## config.mk

```make
export PLATFORM = ihp-sg13g2
export DESIGN_NAME = prpg_sig_analyzer
export DESIGN_NICKNAME = d
export VERILOG_FILES = /design/src/rtl/prpg_sig_analyzer.sv
export SDC_FILE = /design/constraint.sdc
export NUM_CORES = 1
export LEC_CHECK = 0
export ABC_CLOCK_PERIOD_IN_PS = 2400
export BUFFER_PORTS_ARGS = -buffer_cell sg13g2_buf_2
export CAP_MARGIN = 20
export CORE_UTILIZATION = 42
export DETAILED_ROUTE_END_ITERATION = 10
export PLACE_DENSITY = 0.65
export SYNTH_ARGS = -nofsm -noshare
export SYNTH_HDL_FRONTEND = slang
export SYNTH_SLANG_ARGS = --single-unit
```

## constraint.sdc

```tcl
create_clock -name clk -period 2.4 [get_ports clk]
set_input_delay 0.24 -clock clk [delete_from_list [all_inputs] [get_ports clk]]
set_output_delay 0.24 -clock clk [all_outputs]
set_load 0.02 [all_outputs]
```

## src/rtl/prpg_sig_analyzer.sv

```systemverilog
// prpg_sig_analyzer: MISR compactor for the LFSR pattern stream with
// Hamming-distance statistics and a golden-signature pass/fail check.
// Ports:
//   clk, rst_n           clock, async active-low reset
//   cfg_tap, num_pats,   run config, latched on start
//   golden, start
//   pat_valid, pat_data  pattern input, accepted while pat_ready
//   pat_ready            high exactly in RUN
//   busy, done, pass     run status; pass valid while done
//   signature, pat_cnt   current MISR value and accepted-pattern count
//   hd_last, hd_sum,     Hamming-distance stats between consecutive
//   hd_max               accepted patterns
module prpg_sig_analyzer #(
    parameter int W     = 8,
    parameter int CNT_W = 8
) (
    input  logic             clk,
    input  logic             rst_n,
    input  logic [W-2:0]     cfg_tap,
    input  logic             start,
    input  logic [CNT_W-1:0] num_pats,
    input  logic [0:W-1]     golden,
    input  logic             pat_valid,
    input  logic [0:W-1]     pat_data,
    output logic             pat_ready,
    output logic             busy,
    output logic             done,
    output logic             pass,
    output logic [0:W-1]     signature,
    output logic [CNT_W-1:0] pat_cnt,
    output logic [3:0]       hd_last,
    output logic [11:0]      hd_sum,
    output logic [3:0]       hd_max
);

    typedef enum logic [1:0] {
        IDLE,
        RUN,
        DONE
    } state_t;

    state_t           state;
    state_t           state_nxt;
    logic [W-2:0]     tap_q;
    logic [CNT_W-1:0] num_q;
    logic [0:W-1]     gold_q;
    logic [0:W-1]     prev_q;
    logic [0:W-1]     sig_nxt;
    logic [0:W-1]     diff;
    logic [3:0]       h;
    logic             accept;
    logic             take_start;
    logic             last;

    assign accept     = (state == RUN) && pat_valid;
    assign take_start = (state != RUN) && start;
    assign last       = accept && ((pat_cnt + CNT_W'(1)) == num_q);

    assign pat_ready = (state == RUN);
    assign busy      = (state == RUN);
    assign done      = (state == DONE);

    always_comb begin
        sig_nxt    = '0;
        sig_nxt[0] = signature[W-1] ^ pat_data[0];
        for (int i = 1; i < W; i++) begin
            sig_nxt[i] = (tap_q[W-1-i] ? (signature[W-1] ^ signature[i-1])
                                       : signature[i-1]) ^ pat_data[i];
        end
    end

    always_comb begin
        diff = pat_data ^ prev_q;
        h    = '0;
        for (int i = 0; i < W; i++) begin
            h = h + {3'b000, diff[i]};
        end
    end

    always_ff @(posedge clk or negedge rst_n) begin
        if (!rst_n) begin
            state <= IDLE;
        end else begin
            state <= state_nxt;
        end
    end

    always_comb begin
        state_nxt = state;
        unique case (state)
            IDLE, DONE: begin
                if (start) begin
                    state_nxt = (num_pats == '0) ? DONE : RUN;
                end
            end
            RUN: begin
                if (last) begin
                    state_nxt = DONE;
                end
            end
            default: state_nxt = IDLE;
        endcase
    end

    always_ff @(posedge clk or negedge rst_n) begin
        if (!rst_n) begin
            tap_q     <= '0;
            num_q     <= '0;
            gold_q    <= '0;
            prev_q    <= '0;
            signature <= '0;
            pat_cnt   <= '0;
            hd_last   <= '0;
            hd_sum    <= '0;
            hd_max    <= '0;
            pass      <= 1'b0;
        end else if (take_start) begin
            tap_q     <= cfg_tap;
            num_q     <= num_pats;
            gold_q    <= golden;
            prev_q    <= '0;
            signature <= '0;
            pat_cnt   <= '0;
            hd_last   <= '0;
            hd_sum    <= '0;
            hd_max    <= '0;
            // An empty run compares the cleared signature immediately.
            pass      <= (num_pats == '0) && (golden == '0);
        end else if (accept) begin
            signature <= sig_nxt;
            pat_cnt   <= pat_cnt + CNT_W'(1);
            hd_last   <= h;
            hd_sum    <= hd_sum + {8'b0, h};
            if (h > hd_max) begin
                hd_max <= h;
            end
            prev_q    <= pat_data;
            if (last) begin
                pass <= (sig_nxt == gold_q);
            end
        end
    end

endmodule

```

After elaboration in Yosys (flattened, before gate mapping)
Cells that the tools add are included.

word-level totals
  flip-flop bits (word level) = 70
  input bits = 35
  output and inout port bits = 40
  logic and storage cells = 85

cells by class
  add/subtract/negate cells = 9
  $lt $le $gt $ge = 1
  eq/ne operators = 7
  multiplexer cells = 27
  bitwise operators = 16
  reductions and logical operators = 14

operators by type and width
  kind                                            number
  2-to-1 mux 8 bit                                6
  2-to-1 mux 12 bit                               2
  2-to-1 mux 4 bit                                5
  adder 4 x 1 -> 4 bit                            4
  == test 8 bit                                   2
  zero test 8 bit                                 2
  XOR 1 bit                                       15
  adder 12 x 4 -> 12 bit                          1
  2-to-1 mux 1 bit                                10
  adder 8 x 1 -> 8 bit (second input constant)    1
  XOR 8 bit                                       1
  2-to-1 mux 2 bit                                3
  AND reduction 2 bit                             3
  nonzero test 2 bit                              3
  adder 3 x 1 -> 4 bit                            1
  > comparator 4 bit                              1
  logical AND 1 bit                               4
  != test 2 x 1 -> 1 bit (second input constant)  2
  one-hot mux 2 bit (2 select lines)              1
  adder 2 x 1 -> 3 bit                            1
  adder 1 x 1 -> 2 bit                            1
  == test 2 x 1 -> 1 bit (second input constant)  1
  == test 2 bit (second input constant)           1
  zero test 2 bit                                 1
  2 further kinds                                 2

Depth between registers and ports, before layout
Gate-level depths: netlist of run 1.

  depth in word-level cells = 12
  mapped depth = 14
  mapped depth without buffers = 11

Least setup slack after synthesis of run 1
OpenSTA, ideal clock, no wires.

  path kind = input-to-reg
  from = input pat_data[6] (netlist name)
  to = register hd_sum[10]
  library setup time = 121 ps
  data arrival time = 2304 ps
  data required time = 2279 ps
  setup slack = -26 ps
  stages = 14
  path buffers = 3
  cell sequence = xnor2_1 > xnor2_1 > mux2_2 > buf_8 > a221oi_1 > buf_2 > nor2_2 > nor4_2 > a221oi_1 > buf_4 > a221oi_1 > a21oi_2 > a21o_1 > a21oi_2

between the ends
  word-level cells in the longest chain between the ends = 6

ends and longest elaborated chain
  element                            RTL line  RTL
  from (decl)                        24        input logic [0:W-1] pat_data,
  XOR 8 bit                          73        diff = pat_data ^ prev_q;
  adder 4 x 1 -> 4 bit (2 in a row)  76        h = h + {3'b000, diff[i]};
  adder 12 x 4 -> 12 bit             133       hd_sum <= hd_sum + {8'b0, h};
  2-to-1 mux 12 bit                  129       end else if (accept) begin
  2-to-1 mux 12 bit                  117       end else if (take_start) begin
  to (signal assigned)               133
  to (decl)                          32        output logic [11:0] hd_sum,

No other way between the ends. The select of a mux whose other input is x is not followed.
A chain may end at the register's enable or synchronous reset.

Final worst setup path of run 1
  from = register prev_q[2] (netlist name)
  to = register hd_sum[9]

between the ends
  word-level cells in the longest chain between the ends = 10

ends and longest elaborated chain
  element                            RTL line  RTL
  from (decl)                        47        logic [0:W-1] prev_q;
  from (signal assigned)             137       prev_q <= pat_data;
  XOR 8 bit                          73
  adder 2 x 1 -> 3 bit               76
  adder 3 x 1 -> 4 bit               76
  adder 4 x 1 -> 4 bit (4 in a row)  76
  adder 12 x 4 -> 12 bit             133
  2-to-1 mux 12 bit                  129
  2-to-1 mux 12 bit                  117

No other way between the ends. The select of a mux whose other input is x is not followed.

==> results of run 1 <==
[worst paths after layout]
| kind | endpoint | slack [ns] | cells after the start |
|---|---|---|---|
| hold reg to reg | hd_last[1] | 0.28 | 2 |
| min in group asynchronous | tap_q[2] | 0.16 | 1 |
| setup / recovery | hd_sum[9] | 0.12 | 13 |
| max in group asynchronous | hd_last[3] | 1.60 | 4 |
| hold / removal | tap_q[0] | 0.09 | 3 |
| setup reg to reg | hd_sum[9] | 0.12 | 13 |
[cell families after synthesis]
logic type	count (synthesis)	synth area share (%)
AOI/OAI and AO/OA	85	11.51
and+or+nand+nor	163	19.64
muxes	31	7.655
xor gates and xnor gates	57	11.08
DFF	70	45.93
buffers and inverters	40	4.180
[power by group]
group | switching (mW) | internal [mW] | total [mW]
clock | 0.335 | 0.514 | 0.850
combinational | 1.55 | 1.29 | 2.84
sequential | 0.246 | 2.25 | 2.50
total | 2.13 | 4.06 | 6.18
[worst max-delay path, cell delays in order, from the launching register on]
cell and delay (ns):
dfrbpq_1 0.21, xor2_1 0.21, buf_1 0.13, nand2_1 0.06
mux2_2 0.17, a221oi_1 0.20, or2_2 0.15, a22oi_1 0.05
a221oi_1 0.30, nand4_1 0.17, buf_2 0.14, a21o_2 0.16
or3_1 0.13, a21oi_1 0.07
[sequential cells by signal (all words and copies together) (netlist names)]
signal     count
hd_sum        12
gold_q         8
num_q          8
pat_cnt        8
prev_q         8
signature      8
tap_q          7
hd_last        4
hd_max         4
state          2
pass           1
[cells in the final DEF, fill, tap and decap left out, drive strengths merged]
master	instances
or4	2
and2	14
a21oi	18
o21ai	42
nand2	52
nand2b	5
dfrbpq	70
or2	2
xor2	15
mux2	31
nor2	25
inv	29
nor3	10
xnor2	42
or3	5
nand3b	1
nand4	9
and3	3
nor2b	8
a21o	5
a221oi	6
nor4	17
buf	143
a22oi	14
nand3	10
[synthesized netlist by cell type, types with 4 or more instances]
master | instances | area [sq um]
xor2_1 | 15 | 217.7
buf_1 | 13 | 94.35
nand4_1 | 9 | 97.98
a21oi_1 | 16 | 145.2
and2_1 | 14 | 127.0
nor3_1 | 10 | 90.72
mux2_1 | 26 | 471.7
nor2b_1 | 8 | 72.58
mux2_2 | 5 | 99.79
inv_1 | 19 | 103.4
xnor2_1 | 42 | 609.6
nor2_1 | 24 | 174.2
a22oi_1 | 14 | 151.9
a221oi_1 | 6 | 87.09
nand2_1 | 51 | 370.1
o21ai_1 | 42 | 381.0
buf_4 | 5 | 72.58
nand2b_1 | 5 | 45.36
dfrbpq_1 | 70 | 3429
nor4_1 | 15 | 163.3
a21o_1 | 4 | 50.80
nand3_1 | 10 | 90.72
[cell type report]
class / instances / area (sq um)
Clock buffer: 17 / 391.9
Clock inverter: 10 / 54.43
Fill cell: 1007 / 8275
Inverter: 19 / 103.4
Multi-Input combinational cell: 336 / 3758
Sequential cell: 70 / 3429
Timing Repair Buffer: 126 / 1076
[metal layers]
layer | vias up | track usage, % | part of all wire (%)
Metal5 | - | 0 | 0
Metal4 | 0 | 0.3051 | 3.1
Metal3 | 89 | 10.85 | 42
Metal2 | 1671 | 19.09 | 54
Metal1 | 1860 | - | -
[metrics by stage]
stage,setup WS (ns),setup TNS [ns],area (sq um)
2_1_floorplan,0.002697,0,7466
4_1_cts,0.08564,0,8684
5_1_grt,0.004718,0,8813
6_report,0.1172,0,8813
3_3_place_gp,-0.01313,-0.01313,8221
3_5_place_dp,-0.1221,-0.8217,8221
[timing repair]
action,4_1_cts,5_1_grt
endpoints found under the setup margin,4,12
resized for setup,0,8
setup buffers,2,10
hold buffers,0,0
pin swaps,1,10
==> impl_metrics.toml, run 1 <==
[die]
floorplan.initialDensity_pct = 43.69
ios = 75
rows = 34
num_tap_cells = 0
die_area_sq_um = 28340
die_width_microns = 168.3
die-height_microns = 168.3
core-area_sq_um = 17090

[clocking]
cts-htree-levels = 4
tritoncts = "done"
tritoncts_num_sinks = 70
cts_made_buffers = 17
clk-insertion-delay-late_ns = 0.33
cts_buffer_depth = 2
clock_tree_root_driver_cell = "buf_4"
clk_pin_slew_ns = 0.03

[yosys]
synth_warnings = 1
mappedNetlistArea_sq_um = 7466
synth-seq-cells = 70
ys_seq_area_share_pct = 45.93
syn_inst = 446
syn-mean-instance-area_sq_um = 16.74
syn-num-nets = 481
netlist-cell-type-count = 36
synthFlopType = "dfrbpq_1"

[sta]
hold_viol = 0
timing.final.max_slew_violations = 0
tightestPinTransition_ns = 0.3484
fin_hold_ws_ns = 0.09125
fmax_ghz = 0.4381
finalCriticalPeriod_ns = 2.283
layout_worst_path_cycle_share_pct = 95.11
relSlewSlack_pct = 86.10
grt_setup_unrepaired = "false"
setup_violations = 0
clock-skew-final_ns = 0.004454
drv_fanout = 1

[global_route]
grt_pass1_wl_mm = 23.57
gr-usage-all-layers_pct = 7.317
antenna_found_initial = 0
globalRoute.totalOverflow = 0
first_global_vias = 3643
grt_start_max_net_pins = 17

[drt]
dr_wl_metal3_mm = 6.351
drtAntennaViolNets = 0
drt_first_pass_iters = 4
drc_errors = 0
via_count = 3620
detail_route.iter0.violations = 268
avgRoutedWirePerCell_microns = 25.91
postRouteWirelength_mm = 14.97
drt-metal2-wl_mm = 8.153
vias_per_cell = 6.263
wl_metal4_microns = 469

[run]
max_cap_viol_count = 0

[worst_setup_path]
critPathLaunchType = "flop"
cp-startpoint = "prev_q[2]"
timing_worst_setup_path_type = "reg -> reg"
crit_fanout = 5
rr_startpoint = "prev_q[2]"
timing.critical_path.to_type = "flop"
cp_data_arrival_time_ns = 2.49
worstPathRequired_ns = 2.61

[power]
power_density_nw_per_um2 = 701.6
finalPower_mw = 6.183
power.leakage_nw = 561.1
ir_worst_vdd_v = 0.01534

[place]
place_congestion = 0.5204
count_of_input_and_output_buffers = 74
detailedPlacementHpwl_mm = 11.48
placed_cell_count = 539

[cells_and_area]
nets = 605
final_cells = 578
drive_above_1_share_pct = 20.42
antenna_cells = 0
final_util_pct = 51.57
area_added_between_synthesis_and_finish_pct = 18.03

[run_status]
violations = "fanout limit"
status = "complete, but fails checks"

[min_path]
worstHoldStart = "cfg_tap[0]"
min-delay-path-class = "in -> reg"
Note: power is estimated with default switching activity, not from simulation.
==> inputs of run 2 (changes only) <==
==> constraint.sdc (replaced) <==
create_clock -name clk -period 2.4 [get_ports clk]
set_input_delay 0.48 -clock clk [delete_from_list [all_inputs] [get_ports clk]]
set_output_delay 0.48 -clock clk [all_outputs]
set_load 0.02 [all_outputs]
==> impl_metrics.toml, run 2 (synthesis results as in run 1) <==
[clocking]
cts_made_buffers = 17
tritoncts = "done"
tritoncts_num_sinks = 70
clock_tree_root_driver_cell = "buf_4"
cts-htree-levels = 4
clk_pin_slew_ns = 0.03
clk-insertion-delay-late_ns = 0.33
cts_buffer_depth = 2

[cells_and_area]
nets = 633
largest_register_ffs = 12
register_with_the_most_flip_flops = "hd_sum"
final_cells = 606
layout.filler_cells = 987
antenna_cells = 0
drive_above_1_share_pct = 19.64
stdcell_area_sq_um = 9019
layout.cells.most_common_list = "79 x buf_2, 73 x buf_1, 68 x dfrbpq_1, 51 x nand2_1"
mostFrequentLayoutCell = "buf_2"
area_added_between_synthesis_and_finish_pct = 20.80

[drt]
avgRoutedWirePerCell_microns = 24.68
vias_per_cell = 6.000
drtAntennaViolNets = 0
via_count = 3636
drt_first_pass_iters = 5
postRouteWirelength_mm = 14.96
detail_route.iter0.violations = 217
drc_errors = 0

[place]
detailedPlacementHpwl_mm = 11.84
detailed_place.area_sq_um = 8511
count_of_input_and_output_buffers = 74
place_congestion = 0.5302
placed_cell_count = 575

[power]
power.leakage_nw = 552.0
clockPowerShare_pct = 13.3
ir_worst_vdd_v = 0.01406
power_frac_comb_pct = 47.5
sw_frac_of_total_pct = 34.20
netSwitchingPower_mw = 2.184
power_density_nw_per_um2 = 708.0
power.share.sequential_pct = 39.2
power.internal_mw = 4.201
finalPower_mw = 6.385

[global_route]
globalRoute.totalOverflow = 0
gr-usage-all-layers_pct = 7.453
first_global_vias = 3758
grt_start_max_net_pins = 17
antenna_found_initial = 0
grt_pass1_wl_mm = 24.22

[sta]
relSlewSlack_pct = 86.58
hold_viol = 0
fmax_ghz = 0.4410
layout_worst_path_cycle_share_pct = 94.49
timing.final.max_slew_violations = 0
setup-tns-final_ns = 0
fin_hold_ws_ns = 0.2797
finalCriticalPeriod_ns = 2.268
grt_setup_unrepaired = "false"
drv_fanout = 1
clock-skew-final_ns = 0.005378
setup_violations = 0
tightestPinTransition_ns = 0.3366

[worst_setup_path]
timing.rr.end = "hd_sum[11]"
worstPathRequired_ns = 2.60
timing_worst_setup_path_type = "in -> reg"
r2r.worst_path.cells = 14
timing.critical_path.to_type = "flop"
critPathLaunchType = "input port"
cp_data_arrival_time_ns = 2.47
rr_startpoint = "prev_q[4]"
timing.reg2reg.setup_slack_ns = 0.15
crit_fanout = 5

[die]
core-area_sq_um = 17090
ios = 75
die_area_sq_um = 28340
floorplan.initialDensity_pct = 43.69
rows = 34
num_tap_cells = 0
die-height_microns = 168.3
die_width_microns = 168.3

[run_status]
status = "complete, but fails checks"
violations = "fanout limit"

[run]
max_cap_viol_count = 0

[min_path]
min_delay_path_depth = 2
worstHoldStart = "hd_last[1]"
hold_path_end = "hd_last[1]"
min-delay-path-class = "reg -> reg"
## run 2: power by group through the flow
stage          Combinational, mW  Sequential, mW  Clock, mW
6_report                    3.03            2.50      0.849
5_1_grt                     3.36            2.56      0.919
3_3_place_gp                2.87            2.51          0
4_1_cts                     2.97            2.51      0.868
3_5_place_dp                2.94            2.52          0
2_1_floorplan               2.02            2.54          0
## run 2: worst max-delay path by stage
stage	start	to	slack [ns]	cells after the start
after floorplan	pat_data[6]	hd_sum[8]	-0.23	14
after global placement	pat_data[6]	hd_max[2]	-0.15	13
after detailed placement	pat_data[6]	hd_sum[9]	-0.18	14
after CTS	prev_q[6]	hd_max[2]	0.12	12
after global routing	prev_q[4]	hd_sum[9]	0.002	14
final	pat_data[6]	hd_sum[11]	0.13	15
## run 2: what timing repair did
action	in CTS	in global routing
setup buffers	0	4
endpoints found under the setup margin	0	13
hold buffers	0	0
hold endpoints to repair	0	0
gates resized for setup	0	5
## run 2: final cells by class
| cell class | instances | area, sq um | area share [%] |
|---|---|---|---|
| repair buffers | 154 | 1285 | 14.24 |
| flip-flops and latches | 70 | 3433 | 38.06 |
| inverters | 19 | 103.4 | 1.147 |
| clock buffers | 17 | 391.9 | 4.345 |
| multi-input cells | 336 | 3752 | 41.60 |
| clock inverters | 10 | 54.43 | 0.6035 |
## run 2: worst max-delay path, cell delays in order
cell	delay, ns
buf_2	0.07
xnor2_1	0.11
xnor2_1	0.11
buf_2	0.13
mux2_2	0.21
a221oi_1	0.18
or2_2	0.14
a22oi_1	0.06
a221oi_1	0.28
buf_1	0.14
nand4_1	0.11
buf_4	0.11
a21oi_2	0.11
nand4_1	0.15
a21oi_1	0.09
## run 2: through the flow
stage	setup slack, ns	util [%]
after CTS	0.1236	52.42
after global placement	-0.1534	49.81
after floorplan	-0.2341	-
after global routing	0.002306	52.78
final	0.1322	52.78
after detailed placement	-0.1768	49.81
## run 2: per-layer routing
| metal | share of wire (%) | up-vias | global-route usage (%) | wire length, microns |
|---|---|---|---|---|
| Metal3 | 42 | 79 | 11.13 | 6322 |
| Metal5 | 0 | - | 0 | 0 |
| Metal1 | - | 1924 | - | - |
| Metal2 | 55 | 1633 | 19.66 | 8172 |
| Metal4 | 3.1 | 0 | 0 | 462 |
==> inputs of run 3 (changes only) <==
- GPL_TIMING_DRIVEN: default -> 0
- REMOVE_ABC_BUFFERS: default -> 1
==> impl_metrics.toml, run 3 (synthesis results as in run 1) <==
[die]
die_area_sq_um = 28340
core-area_sq_um = 17090
ios = 75
floorplan.initialDensity_pct = 43.69
die_width_microns = 168.3
rows = 34
die-height_microns = 168.3
num_tap_cells = 0

[power]
finalPower_mw = 6.181
power.leakage_nw = 564.3
power.internal_mw = 4.068
netSwitchingPower_mw = 2.112
ir_worst_vdd_v = 0.007947
power_density_nw_per_um2 = 699.5
power_frac_comb_pct = 45.9
power.share.sequential_pct = 40.3
clockPowerShare_pct = 13.8
sw_frac_of_total_pct = 34.17

[clocking]
tritoncts_num_sinks = 70
cts-htree-levels = 4
tritoncts = "done"
clk-insertion-delay-late_ns = 0.33
clk_pin_slew_ns = 0.03
cts_made_buffers = 17
clock_tree_root_driver_cell = "buf_4"
cts_buffer_depth = 2

[run_status]
status = "complete, but fails checks"
violations = "fanout limit"

[worst_setup_path]
timing_worst_setup_path_type = "in -> reg"
path_delay_family = "buffers and inverters"
worstPathRequired_ns = 2.60
cp_num_buf_inv = 6
cp_data_arrival_time_ns = 2.51
worst_path_max_delay_cell = "mux2_2"
timing.critical_path.to_type = "flop"
critPathLaunchType = "input port"
cp_slowest_stage_delay_ns = 0.21
most_used_cell_along_the_critical_path = "buf_2"
critical_path.cell_chain = "buf_2, xnor2_1, xnor2_1, buf_2, buf_1, mux2_2, nor4_2, buf_2, nor2_2, nor4_2, buf_2, and2_1, a221oi_1, buf_2, a21o_2, or3_1, a21oi_1"
crit_fanout = 7

[cells_and_area]
nets = 613
stdcell_area_sq_um = 8836
drive_above_1_share_pct = 20.14
layout.cells.most_common_list = "84 x buf_2, 70 x dfrbpq_1, 51 x nand2_1, 49 x buf_1"
antenna_cells = 0
largest_register_ffs = 12
mostFrequentLayoutCell = "buf_2"
area_added_between_synthesis_and_finish_pct = 18.35
register_with_the_most_flip_flops = "hd_sum"

[sta]
tightestPinTransition_ns = 0.2828
clock-skew-final_ns = 0.004516
setup_violations = 0
fin_hold_ws_ns = 0.2924
layout_worst_path_cycle_share_pct = 96.02
drv_fanout = 1
finalCriticalPeriod_ns = 2.305
timing.final.max_slew_violations = 0
setup_slack_ns = 0.09546
relSlewSlack_pct = 88.72
fmax_ghz = 0.4339
setup-tns-final_ns = 0
hold_viol = 0

[global_route]
grt_start_max_net_pins = 17
antenna_found_initial = 0
first_global_vias = 3670
globalRoute.totalOverflow = 0
grt_pass1_wl_mm = 24.47
gr-usage-all-layers_pct = 7.625

[place]
place_congestion = 0.5398
place_ws_ns = -0.9680
count_of_input_and_output_buffers = 74
detailedPlacementHpwl_mm = 12.16
detailed_place.area_sq_um = 8176

[drt]
via_count = 3589
drtAntennaViolNets = 0
drt_first_pass_iters = 4
detail_route.iter0.violations = 109
vias_per_cell = 6.125
drc_errors = 0
postRouteWirelength_mm = 15.74
avgRoutedWirePerCell_microns = 26.86

[run]
max_cap_viol_count = 0

[min_path]
min-delay-path-class = "reg -> reg"
## run 3: layout make-up
| class | count | area [sq um] |
|---|---|---|
| clock buffer | 17 | 391.9 |
| clock inverter | 10 | 54.43 |
| fill | 983 | 8252 |
| inverter | 19 | 103.4 |
| multi-input combinational | 336 | 3725 |
| sequential | 70 | 3429 |
| timing repair buffer | 134 | 1132 |
## run 3: final timing paths
kind / start / endpoint / slack (ns) / cells after the start
setup / recovery: pat_data[6] / hd_sum[9] / 0.1 / 17
hold / removal: hd_last[1] / hd_last[1] / 0.29 / 2
setup reg to reg: prev_q[6] / hd_sum[9] / 0.13 / 16
hold reg to reg: hd_last[1] / hd_last[1] / 0.29 / 2
max in group asynchronous: rst_n / hd_sum[4] / 1.15 / 5
min in group asynchronous: rst_n / prev_q[6] / 0.60 / 3
## run 3: routing by layer
metal	global-route usage, %	wire length (microns)	vias to the layer above
Metal1	-	-	1886
Metal2	18.05	7895	1629
Metal3	12.96	7437	74
Metal4	0	407	0
Metal5	0	0	-
## run 3: repair_timing
action	4_1_cts	5_1_grt
hold buffers	0	0
endpoints found under the setup margin	13	13
setup buffers	11	15
cloned	0	0
pin swaps	9	10
gates resized for setup	1	5
## run 3: stage by stage
stage                     cells  utilization [%]
after floorplan             425                -
after detailed placement    533            47.84
after global routing        586            51.71
after CTS                   571            51.00
final                       586            51.71
after global placement      499            46.40
## run 3: tightest hold or removal path, cell delays in order (launching register included)
cell	delay, ns
dfrbpq_1	0.18
nand2_1	0.04
o21ai_1	0.04
## run 3: power groups by stage
stage | Clock, mW | Combinational (mW) | Sequential [mW]
floorplan | 0 | 1.87 | 2.56
global placement | 0 | 2.50 | 2.51
detailed placement | 0 | 2.67 | 2.51
CTS | 0.877 | 2.75 | 2.50
global route | 0.926 | 3.14 | 2.55
finish | 0.856 | 2.83 | 2.49
